==> config.mk <==
export PLATFORM = ihp-sg13g2
export DESIGN_NAME = iic_access_arbiter
export DESIGN_NICKNAME = d
export VERILOG_FILES = /design/src/rtl/iic_access_arbiter.sv
export SDC_FILE = /design/constraint.sdc
export NUM_CORES = 1
export LEC_CHECK = 0
export BUFFER_PORTS_ARGS = -buffer_cell sg13g2_buf_4
export CAP_MARGIN = 20
export CORE_UTILIZATION = 48
export CTS_CLUSTER_DIAMETER = 50
export DETAILED_ROUTE_END_ITERATION = 10
export GPL_ROUTABILITY_DRIVEN = 0
export GPL_TIMING_DRIVEN = 0
export PLACE_DENSITY = 0.83
export SETUP_SLACK_MARGIN = 0.1
export SLEW_MARGIN = 10
export SYNTH_ARGS = -nofsm -noshare
export SYNTH_HDL_FRONTEND = slang
export SYNTH_SLANG_ARGS = --single-unit
==> constraint.sdc <==
create_clock -name clk -period 1.3 [get_ports clk]
set_input_delay 0.325 -clock clk [delete_from_list [all_inputs] [get_ports clk]]
set_output_delay 0.325 -clock clk [all_outputs]
set_load 0.01 [all_outputs]
==> src/rtl/iic_access_arbiter.sv <==
// -----------------------------------------------------------------------------
// iic_access_arbiter
//   Shares one camera IIC driver between two command requesters:
//   requester 0 is the OV5647 init sequencer, requester 1 is the runtime
//   register tuner. Each transaction is granted to one requester, launched
//   with a single write or read strobe, and followed through the driver busy
//   flag. Start and busy timeouts end a transaction with an error.
//
// Ports
//   clk, Rst_N                 100 MHz system clock, async active-low reset
//   Req[1:0], Req_Rd[1:0]      level requests and read/write select
//   Req_Addr0/1, Req_Reg_Addr0/1, Req_Data0/1, Req_Reg2Addr[1:0]
//                              per-requester transaction fields
//   Done[1:0], Err[1:0]        one-cycle completion / error to the owner
//   Rd_Data[7:0]               last successful read result
//   Addr, Reg_Addr, Data, Reg_2Addr, IIC_Write, IIC_Read
//                              command and strobes to the driver
//   IIC_Busy, IIC_Read_Data    driver status and read data
//   Grant[1:0]                 one-hot owner, LAUNCH through FINISH
//
//   state       | meaning
//   ------------+------------------------------------------------------------
//   S_IDLE      | no owner; picks a winner when a request is up and driver idle
//   S_LAUNCH    | one cycle, write or read strobe to the driver
//   S_WAIT_START| waiting for the driver to raise busy (START_WAIT limit)
//   S_WAIT_END  | waiting for busy to fall (BUSY_TIMEOUT limit)
//   S_FINISH    | one cycle, Done/Err to the owner, pointer update
// -----------------------------------------------------------------------------
module iic_access_arbiter #(
   parameter int START_WAIT   = 16,
   parameter int BUSY_TIMEOUT = 2000000,
   parameter int CNT_W        = 21
) (
   input  logic        clk,
   input  logic        Rst_N,
   input  logic [1:0]  Req,
   input  logic [1:0]  Req_Rd,
   input  logic [7:0]  Req_Addr0,
   input  logic [7:0]  Req_Addr1,
   input  logic [15:0] Req_Reg_Addr0,
   input  logic [15:0] Req_Reg_Addr1,
   input  logic [7:0]  Req_Data0,
   input  logic [7:0]  Req_Data1,
   input  logic [1:0]  Req_Reg2Addr,
   output logic [1:0]  Done,
   output logic [1:0]  Err,
   output logic [7:0]  Rd_Data,
   output logic [7:0]  Addr,
   output logic [15:0] Reg_Addr,
   output logic [7:0]  Data,
   output logic        Reg_2Addr,
   output logic        IIC_Write,
   output logic        IIC_Read,
   input  logic        IIC_Busy,
   input  logic [7:0]  IIC_Read_Data,
   output logic [1:0]  Grant
);

   typedef enum logic [2:0] {
      S_IDLE,
      S_LAUNCH,
      S_WAIT_START,
      S_WAIT_END,
      S_FINISH
   } state_t;

   localparam logic [CNT_W-1:0] START_CNT = CNT_W'(START_WAIT);
   localparam logic [CNT_W-1:0] BUSY_CNT  = CNT_W'(BUSY_TIMEOUT);

   state_t            state_q, state_d;
   logic [CNT_W-1:0]  cnt_q, cnt_d;
   logic [CNT_W-1:0]  cnt_inc;
   logic              err_q, err_d;
   logic              last_q, last_d;
   logic [1:0]        grant_q, grant_d;
   logic              rd_q, rd_d;
   logic [7:0]        addr_q, addr_d;
   logic [15:0]       reg_addr_q, reg_addr_d;
   logic [7:0]        data_q, data_d;
   logic              reg2_q, reg2_d;
   logic [7:0]        rd_data_q, rd_data_d;
   logic              win;

   always_ff @(posedge clk or negedge Rst_N) begin
      if (!Rst_N) begin
         state_q    <= S_IDLE;
         cnt_q      <= '0;
         err_q      <= 1'b0;
         last_q     <= 1'b1;   // "last served = 1" so requester 0 wins first
         grant_q    <= 2'b00;
         rd_q       <= 1'b0;
         addr_q     <= '0;
         reg_addr_q <= '0;
         data_q     <= '0;
         reg2_q     <= 1'b0;
         rd_data_q  <= '0;
      end else begin
         state_q    <= state_d;
         cnt_q      <= cnt_d;
         err_q      <= err_d;
         last_q     <= last_d;
         grant_q    <= grant_d;
         rd_q       <= rd_d;
         addr_q     <= addr_d;
         reg_addr_q <= reg_addr_d;
         data_q     <= data_d;
         reg2_q     <= reg2_d;
         rd_data_q  <= rd_data_d;
      end
   end

   always_comb begin
      state_d    = state_q;
      cnt_d      = cnt_q;
      err_d      = err_q;
      last_d     = last_q;
      grant_d    = grant_q;
      rd_d       = rd_q;
      addr_d     = addr_q;
      reg_addr_d = reg_addr_q;
      data_d     = data_q;
      reg2_d     = reg2_q;
      rd_data_d  = rd_data_q;

      // saturating increment: the counter must never wrap back to zero
      cnt_inc = (&cnt_q) ? cnt_q : cnt_q + 1'b1;

      // on contention the requester not served last wins
      win = (Req == 2'b11) ? ~last_q : Req[1];

      case (state_q)
         S_IDLE: begin
            if ((Req != 2'b00) && !IIC_Busy) begin
               grant_d    = win ? 2'b10 : 2'b01;
               rd_d       = Req_Rd[win];
               addr_d     = win ? Req_Addr1     : Req_Addr0;
               reg_addr_d = win ? Req_Reg_Addr1 : Req_Reg_Addr0;
               data_d     = win ? Req_Data1     : Req_Data0;
               reg2_d     = Req_Reg2Addr[win];
               state_d    = S_LAUNCH;
            end
         end
         S_LAUNCH: begin
            cnt_d   = '0;
            state_d = S_WAIT_START;
         end
         S_WAIT_START: begin
            if (IIC_Busy) begin
               cnt_d   = '0;
               state_d = S_WAIT_END;
            end else begin
               cnt_d = cnt_inc;
               if (cnt_inc == START_CNT) begin
                  err_d   = 1'b1;
                  state_d = S_FINISH;
               end
            end
         end
         S_WAIT_END: begin
            if (!IIC_Busy) begin
               // captured on entry to FINISH so it is valid in the Done cycle
               if (rd_q) rd_data_d = IIC_Read_Data;
               state_d = S_FINISH;
            end else begin
               cnt_d = cnt_inc;
               if (cnt_inc == BUSY_CNT) begin
                  err_d   = 1'b1;
                  state_d = S_FINISH;
               end
            end
         end
         S_FINISH: begin
            last_d  = grant_q[1];
            grant_d = 2'b00;
            err_d   = 1'b0;
            state_d = S_IDLE;
         end
         default: state_d = S_IDLE;
      endcase
   end

   assign Done      = (state_q == S_FINISH) ? grant_q : 2'b00;
   assign Err       = ((state_q == S_FINISH) && err_q) ? grant_q : 2'b00;
   assign IIC_Write = (state_q == S_LAUNCH) && !rd_q;
   assign IIC_Read  = (state_q == S_LAUNCH) && rd_q;
   assign Grant     = grant_q;
   assign Rd_Data   = rd_data_q;
   assign Addr      = addr_q;
   assign Reg_Addr  = reg_addr_q;
   assign Data      = data_q;
   assign Reg_2Addr = reg2_q;

endmodule

==> flow_summary.ini, run 1 <==
[clock_network]
clk_pin_slew_ps = 30
clkLatencyLatePin_ps = 340
cts.sink_count = 70
cts_tree = built
htreeDepth = 4
clockRootBuffer = buf_4
cts_hold_buf = 0
cts-buffers-inserted = 17
clockBufferDepth = 2

[sta]
slew_headroom_pct = 90.0
finalSetupTns_ps = -1290
report.final.setup_viol = 30
skew_ps = 7.31
holdWs_ps = 184
period_minus_slack_ps = 1410
fmax_mhz = 708
fin_ws_ps = -112
drv_fanout = 1
hold_violations = 0
slew_violations = 0
rsz0062_at_grt = true
fin_crit_sh_pct = 109
worstMarginPinSlew_ps = 252

[flow_run]
maxCapViolations = 0

[route]
drt_iter0_markers = 309
wl_per_cell_um = 30.7
wirelength_metal2_um = 11400
ant_nets = 0
vias_per_cell = 6.40
wirelength_um = 21500
drc = 0
firstDrtPassIters = 5
metal3_length_um = 8740
metal4_length_um = 1360
dr_total_vias = 4495

[cells_and_area]
post-route-util_pct = 78.7
diodes = 0
nNetsFinal = 775
design_area_um2 = 11200
area_growth_pct = 57.2
drive_gt1_share_pct = 35.6
final_cells = 702

[die]
dieArea_um2 = 24500
fp.coreArea_um2 = 14200
fp-row-count = 31
die_w_um = 157
start_util_pct = 50.1
nWellTaps = 0
die_h_um = 157
io_pins = 130

[power]
p_leak_nw = 321
ir_drop_v = 0.0141
switchingPower_mw = 2.58
clockPowerShare_pct = 16.9
pwr-share-seq_pct = 44.3
power.density_nw_per_um2 = 844
p_int_mw = 6.84
pwr-share-comb_pct = 38.8
power_switching_share_pct = 27.4
total_power_mw = 9.42

[setup_path]
critPathCaptureType = primary output
max_stage_delay_ps = 200
critPathMaxFanout = 6
critPathKind = reg -> out
critPathLaunchType = flop
cp_slowest_cell = dfrbpq_1
worst-r2r-cell-count = 16
worstPathRequired_ps = 980
cp.arrival_ps = 1090
cp_cell_sequence = buf_8, nor2_2, and3_2, and2_1, buf_4

[placement]
dp_hpwl_um = 14300
numPortBuffers = 128
pre_cts_ws_ps = -381
place_inst = 618
dpl-instance-area_um2 = 9190

[yosys]
synth_top_area_share_pct = 48.3
netlist_area_um2 = 7100
yosysSeqAreaShare_pct = 48.3
synthTopCellsByArea = dfrbpq_1, o21ai_1, a21oi_1
syn_area_per_cell_um2 = 15.5
synth_area_leader_cell = dfrbpq_1
syn_nets = 539
synthCells = 458
synth-seq-cells = 70
synth_flop_cell = dfrbpq_1
synth_cell_types = 30
ys_top_cells_by_count = o21ai_1, dfrbpq_1, a21oi_1
ys_warn_count = 1
synth_most_common_cell = o21ai_1

[global_route]
grt_pass1_wl_um = 28800
grt_usage_pct = 10.4
grt_pass1_vias = 4214
grt_overflow = 0
antenna_found_initial = 0
grt_max_degree = 17

[status]
violations = fanout limit, setup timing
status = finished, violations left

[hold_path]
whs_path_depth = 2
min_path_type = in -> reg
==> kinds of logic (layout without fill, tap and decap cells) <==
| logic type | count (synthesis) | after routing | share of synthesized area [%] |
|---|---|---|---|
| compound gates | 143 | 143 | 18.6 |
| xor+xnor | 1 | 1 | 0.205 |
| buf+inv | 56 | 300 | 7.75 |
| flops | 70 | 70 | 48.3 |
| mux | 9 | 9 | 2.33 |
| simple gates | 179 | 179 | 22.8 |
==> cell usage in the layout, fill, tap and decap left out, types with 3 or more instances in the layout <==
cell type  instances
buf_4            137
o21ai_1           76
dfrbpq_1          66
buf_1             61
a21oi_1           51
and2_1            43
buf_8             36
nand2_1           35
inv_1             25
buf_2             22
buf_16            19
nor2_1            17
nand2_2           12
nand3_1           10
nor3_1            10
nand4_1            9
mux2_1             8
nand2b_1           8
a21oi_2            7
and3_1             5
a21o_1             5
nor4_1             5
nor2_2             4
or2_1              4
a22oi_1            4
dfrbpq_2           4
and4_1             3
nor3_2             3
==> registers in the layout, summed over array words and instances (netlist names) <==
signal	count
cnt_q	21
Reg_Addr	16
Addr	8
Data	8
Rd_Data	8
state_q	3
Grant	2
Reg_2Addr	1
err_q	1
last_q	1
rd_q	1
==> critical path, delay by kind of cell, from the launching register on <==
kind,cells,cell delay (ps)
DFF,1,200
and+or+nand+nor,3,370
buffers and inverters,2,180
==> worst paths after layout <==
path	from	endpoint	slack, ps
min reg2reg	Reg_Addr[2]	Reg_Addr[2]	290
min in group asynchronous	Rst_N	Rd_Data[3]	310
max in group asynchronous	Rst_N	Data[7]	420
max reg2reg	state_q[0]	state_q[1]	-90
min	IIC_Read_Data[2]	Rd_Data[2]	180
max	state_q[1]	Err[1]	-110
==> final cells by class <==
type,count,area [um^2]
sequential,70,3440
multi-input combinational,332,3240
timing repair buffer,217,3130
fill,502,3020
buffer,41,820
clock buffer,17,392
inverter,15,81.6
clock inverter,10,54.4
==> timing repair <==
item / CTS / global route
resized for setup: 56 / 90
endpoints found under the setup margin: 75 / 75
pin swaps: 30 / 47
setup buffers: 34 / 23
==> power by group through the flow <==
stage | combinational [mW] | clock [mW] | sequential (mW)
6_report | 3.65 | 1.59 | 4.17
5_1_grt | 3.90 | 1.69 | 4.21
4_1_cts | 2.92 | 1.59 | 4.11
3_5_place_dp | 2.56 | 0 | 4.13
3_3_place_gp | 2.40 | 0 | 4.10
2_1_floorplan | 1.13 | 0 | 4.18
==> layer usage <==
layer,global-route usage (%),share of wire (%),vias to the layer above
Metal1,-,-,2126
Metal2,27.6,53,2149
Metal3,15.3,41,220
Metal4,0.242,6.3,0
Metal5,0,0,-
(Power assumes the default switching activity.)
==> run 2, diff against run 1 <==
Settings changed: CELL_PAD_IN_SITES_DETAIL_PLACEMENT from default to 0, CELL_PAD_IN_SITES_GLOBAL_PLACEMENT from default to 2, CORE_UTILIZATION 48 to 30.
==> flow_summary.ini, run 2 (synthesis gave the netlist of run 1 again) <==
[status]
status = finished, violations left
violations = fanout limit, setup timing

[die]
io_pins = 130
dieArea_um2 = 35600
start_util_pct = 30.7
nWellTaps = 0
fp-row-count = 40
die_w_um = 189
fp.coreArea_um2 = 23200
die_h_um = 189

[global_route]
grt_pass1_vias = 4178
grt_use_metal2_pct = 17.9
busiest_layer = Metal2
grt_use_metal4_pct = 0.138
antenna_found_initial = 0
grt_overflow = 0
grt_usage_pct = 7.42
grt_pass1_wl_um = 29900
grt_max_degree = 17
global_route.usage.metal3_pct = 12.2

[sta]
fmax_mhz = 739
slew_headroom_pct = 88.9
skew_ps = 3.65
drv_fanout = 1
worstMarginPinSlew_ps = 278
hold_violations = 0
report.final.setup_viol = 22
fin_ws_ps = -53.8
finalSetupTns_ps = -589
rsz0062_at_grt = true
period_minus_slack_ps = 1350
fin_crit_sh_pct = 104
slew_violations = 0

[setup_path]
max_stage_delay_ps = 180
critPathLaunchType = flop
critPathMaxFanout = 4
cp_cell_sequence = buf_8, buf_16, buf_16, nand2_2, buf_1, buf_1, buf_1, buf_1, buf_1, buf_1, buf_1, buf_1, buf_1, buf_1, buf_2, nand3_1
crit_family = buffers and inverters
worstPathRequired_ps = 1460
cp_slowest_cell = dfrbpq_1
cp.arrival_ps = 1510
crit_top_cell = buf_1
critPathCaptureType = flop
critPathKind = reg -> reg
r2r_setup_slack_ps = -50
crit_buf_inv = 14

[clock_network]
cts_tree = built
clockRootBuffer = buf_8
clockBufferDepth = 2
cts.sink_count = 70
cts-buffers-inserted = 17
cts_hold_buf = 0
htreeDepth = 4
clk_pin_slew_ps = 30
clkLatencyLatePin_ps = 290

[route]
wl_per_cell_um = 28.3
dr_total_vias = 4030
drt_iter0_markers = 151
ant_nets = 0
wirelength_um = 19800
firstDrtPassIters = 4
vias_per_cell = 5.77
drc = 0

[cells_and_area]
post-route-util_pct = 48.4
diodes = 0
area_growth_pct = 57.8
largest_register_ffs = 21
drive_gt1_share_pct = 34.8
regMostFlops = cnt_q
mostFrequentLayoutCell = buf_4
nNetsFinal = 772
final_cell_mix = buf_4, o21ai_1, dfrbpq_1

[placement]
numPortBuffers = 128
dp_hpwl_um = 15000

[flow_run]
maxCapViolations = 0

[hold_path]
min_path_type = in -> reg

[power]
p_leak_nw = 856
ir_drop_v = 0.0128
power.density_nw_per_um2 = 902
==> run 2: cell types whose count changed in the layout (fill, tap and decap cells not counted), sizes merged <==
| cell | delta |
|---|---|
| buf | -3 |
==> run 2: per-stage QoR <==
stage	hold WS, ps	power, mW	area, um^2	setup WS (ps)	instances
3_3_place_gp	275	6.57	8960	-243	586
2_1_floorplan	259	5.31	7100	27.5	458
4_1_cts	201	9.72	10600	-46.7	685
5_1_grt	196	10.6	11200	-156	699
3_5_place_dp	278	6.71	9200	-460	619
6_report	225	10.1	11200	-53.8	699
==> run 2: path summary, 6_finish.rpt <==
path | startpoint | endpoint | cells past startpoint
max reg2reg | state_q[0] | state_q[1] | 16
min reg2reg | Reg_Addr[0] | Reg_Addr[0] | 2
max in group asynchronous | Rst_N | last_q | 4
min | IIC_Read_Data[5] | Rd_Data[5] | 2
max | state_q[0] | state_q[1] | 16
min in group asynchronous | Rst_N | Reg_Addr[7] | 3
==> run 2: what timing repair did <==
item | CTS | global route
pin swaps | 38 | 25
cloned | 0 | 0
setup endpoints to repair | 74 | 67
setup buffers | 39 | 14
gates resized for setup | 57 | 70
==> run 2: final cells by class <==
| cell class | instances | area, um^2 |
|---|---|---|
| clock inverter | 10 | 54.4 |
| clock buffer | 17 | 749 |
| buffer | 41 | 662 |
| timing repair buffer | 214 | 3000 |
| fill | 1336 | 12000 |
| inverter | 15 | 81.6 |
| multi-input combinational | 332 | 3210 |
| sequential | 70 | 3440 |
==> run 2: per-layer routing <==
metal,vias to the layer above,wire [um]
Metal1,2112,-
Metal2,1877,10300
Metal3,41,9150
Metal4,0,286
Metal5,-,0
==> run 2: where the power goes <==
| part | internal (mW) | total (mW) | switching [mW] |
|---|---|---|---|
| Sequential | 3.86 | 4.12 | 0.256 |
| Clock | 1.86 | 2.63 | 0.768 |
| Combinational | 1.89 | 3.35 | 1.46 |
==> run 3, diff against run 2 <==
Settings changed: ABC_CLOCK_PERIOD_IN_PS from default to 1700, CORE_UTILIZATION 30 to 36, PLACE_DENSITY 0.83 to 0.93.
Clock period 1.3 ns to 1.7 ns, I/O delays scaled along.
==> flow_summary.ini, run 3 (synthesis gave the netlist of run 1 again) <==
[status]
status = finished, violations left
violations = fanout limit

[clock_network]
cts_hold_buf = 0
clk_pin_slew_ps = 30
clockBufferDepth = 2
cts_tree = built
cts-buffers-inserted = 17
htreeDepth = 4
clkLatencyLatePin_ps = 300
clockRootBuffer = buf_8
cts.sink_count = 70

[route]
wirelength_metal2_um = 9600
drc = 0
vias_per_cell = 5.95
wl_per_cell_um = 28.6
metal3_length_um = 8480
highest_layer = Metal4
wirelength_um = 18500
dr_total_vias = 3857
metal4_length_um = 449
ant_nets = 0
drt_iter0_markers = 195
firstDrtPassIters = 4

[sta]
worstMarginPinSlew_ps = 393
period_minus_slack_ps = 1550
fin_ws_ps = 151
slew_violations = 0
fin_crit_sh_pct = 91.1
fmax_mhz = 645
hold_violations = 0
skew_ps = 12.4
drv_fanout = 1
slew_headroom_pct = 84.3
report.final.setup_viol = 0
rsz0062_at_grt = true

[cells_and_area]
largest_register_ffs = 21
diodes = 0
final_cell_mix = buf_4, o21ai_1, dfrbpq_1
nNetsFinal = 721
mostFrequentLayoutCell = buf_4
final_cells = 648
regMostFlops = cnt_q
drive_gt1_share_pct = 26.7
design_area_um2 = 10000
fillers = 1084
area_growth_pct = 41.4

[setup_path]
critPathLaunchType = flop
worstReg2RegEnd = cnt_q[4]
startpoint = state_q[0]
cp.arrival_ps = 1120
max_stage_delay_ps = 170
cp_cell_sequence = buf_1, buf_1, buf_4, nand2_1, nor2_1, buf_4
crit_buf_inv = 4
r2r_setup_slack_ps = 210
worstPathRequired_ps = 1270
crit_family = buffers and inverters
critPathMaxFanout = 8
cp_slowest_cell = dfrbpq_1
rr_startpoint = cnt_q[0]
critPathKind = reg -> out
worst-r2r-cell-count = 7
critPathCaptureType = primary output

[global_route]
antenna_found_initial = 0
grt_usage_pct = 8.27
grt_pass1_wl_um = 28700
grt_pass1_vias = 4069
grt_max_degree = 17
grt_overflow = 0

[power]
total_power_mw = 7.15
power_switching_share_pct = 25.1
power.density_nw_per_um2 = 712
pwr-share-seq_pct = 43.8
ir_drop_v = 0.00956
pwr-share-comb_pct = 27.8
p_int_mw = 5.36
p_leak_nw = 641
switchingPower_mw = 1.79
clockPowerShare_pct = 28.4

[placement]
numPortBuffers = 128
place_inst = 618
pre_cts_ws_ps = -99.7
dp_hpwl_um = 14900
dpl-instance-area_um2 = 9190

[hold_path]
holdCritStartpoint = last_q
whs_endpoint = last_q
whs_path_depth = 2
min_path_type = reg -> reg

[die]
nWellTaps = 0
dieArea_um2 = 30800
die_h_um = 175
die_w_um = 175
fp.coreArea_um2 = 19000
start_util_pct = 37.3
io_pins = 130
fp-row-count = 36

[flow_run]
maxCapViolations = 0
run 3: cell count changes in the layout (fill, tap and decap cells not counted), sizes merged:
| cell | previous run | this run |
|---|---|---|
| buf | 272 | 221 |
run 3: timing repair:
item / in CTS / in global routing
setup endpoints to repair: 9 / 9
endpoints found under the hold margin: 0 / 0
setup buffers: 3 / 0
resized for setup: 1 / 6
pin swaps: 1 / 0
run 3: final cells by class:
class                           count  area (um^2)  area share [%]
Clock inverter                     10         54.4           0.542
Timing Repair Buffer              163         2120            21.2
Clock buffer                       17          749            7.47
Buffer                             41          468            4.66
Multi-Input combinational cell    332         3130            31.2
Sequential cell                    70         3430            34.2
Inverter                           15         81.6           0.814
run 3: power groups by stage:
stage | clock [mW] | sequential, mW | combinational, mW
2_1_floorplan | 0 | 3.20 | 0.864
3_3_place_gp | 0 | 3.14 | 1.89
3_5_place_dp | 0 | 3.16 | 1.97
4_1_cts | 2.07 | 3.14 | 1.99
5_1_grt | 2.15 | 3.17 | 2.19
6_report | 2.03 | 3.13 | 1.99
run 3: routing by layer:
metal	vias to the layer above	track usage, %
Metal5	-	0
Metal4	0	0
Metal3	69	13.1
Metal2	1777	20.9
Metal1	2011	-
run 3: worst max path at each step:
stage	to	slack, ps	depth (start not counted)
floorplan	cnt_q[12]	400	8
global placement	cnt_q[6]	130	8
detailed placement	cnt_q[9]	-100	9
CTS	Err[1]	110	5
global route	IIC_Write	80	6
finish	IIC_Write	150	6
run 3: stage by stage:
stage	util, %	hold slack, ps	setup TNS, ps
final	52.8	280	0
after global routing	52.8	265	0
after CTS	52.7	281	0
after detailed placement	48.3	273	-670
after global placement	47.1	271	0
after floorplan	-	259	0
run 3: tightest hold or removal path, stage by stage, from the launching register on:
cell,delay [ps]
dfrbpq_1,170
a21oi_1,40
nor2_1,30
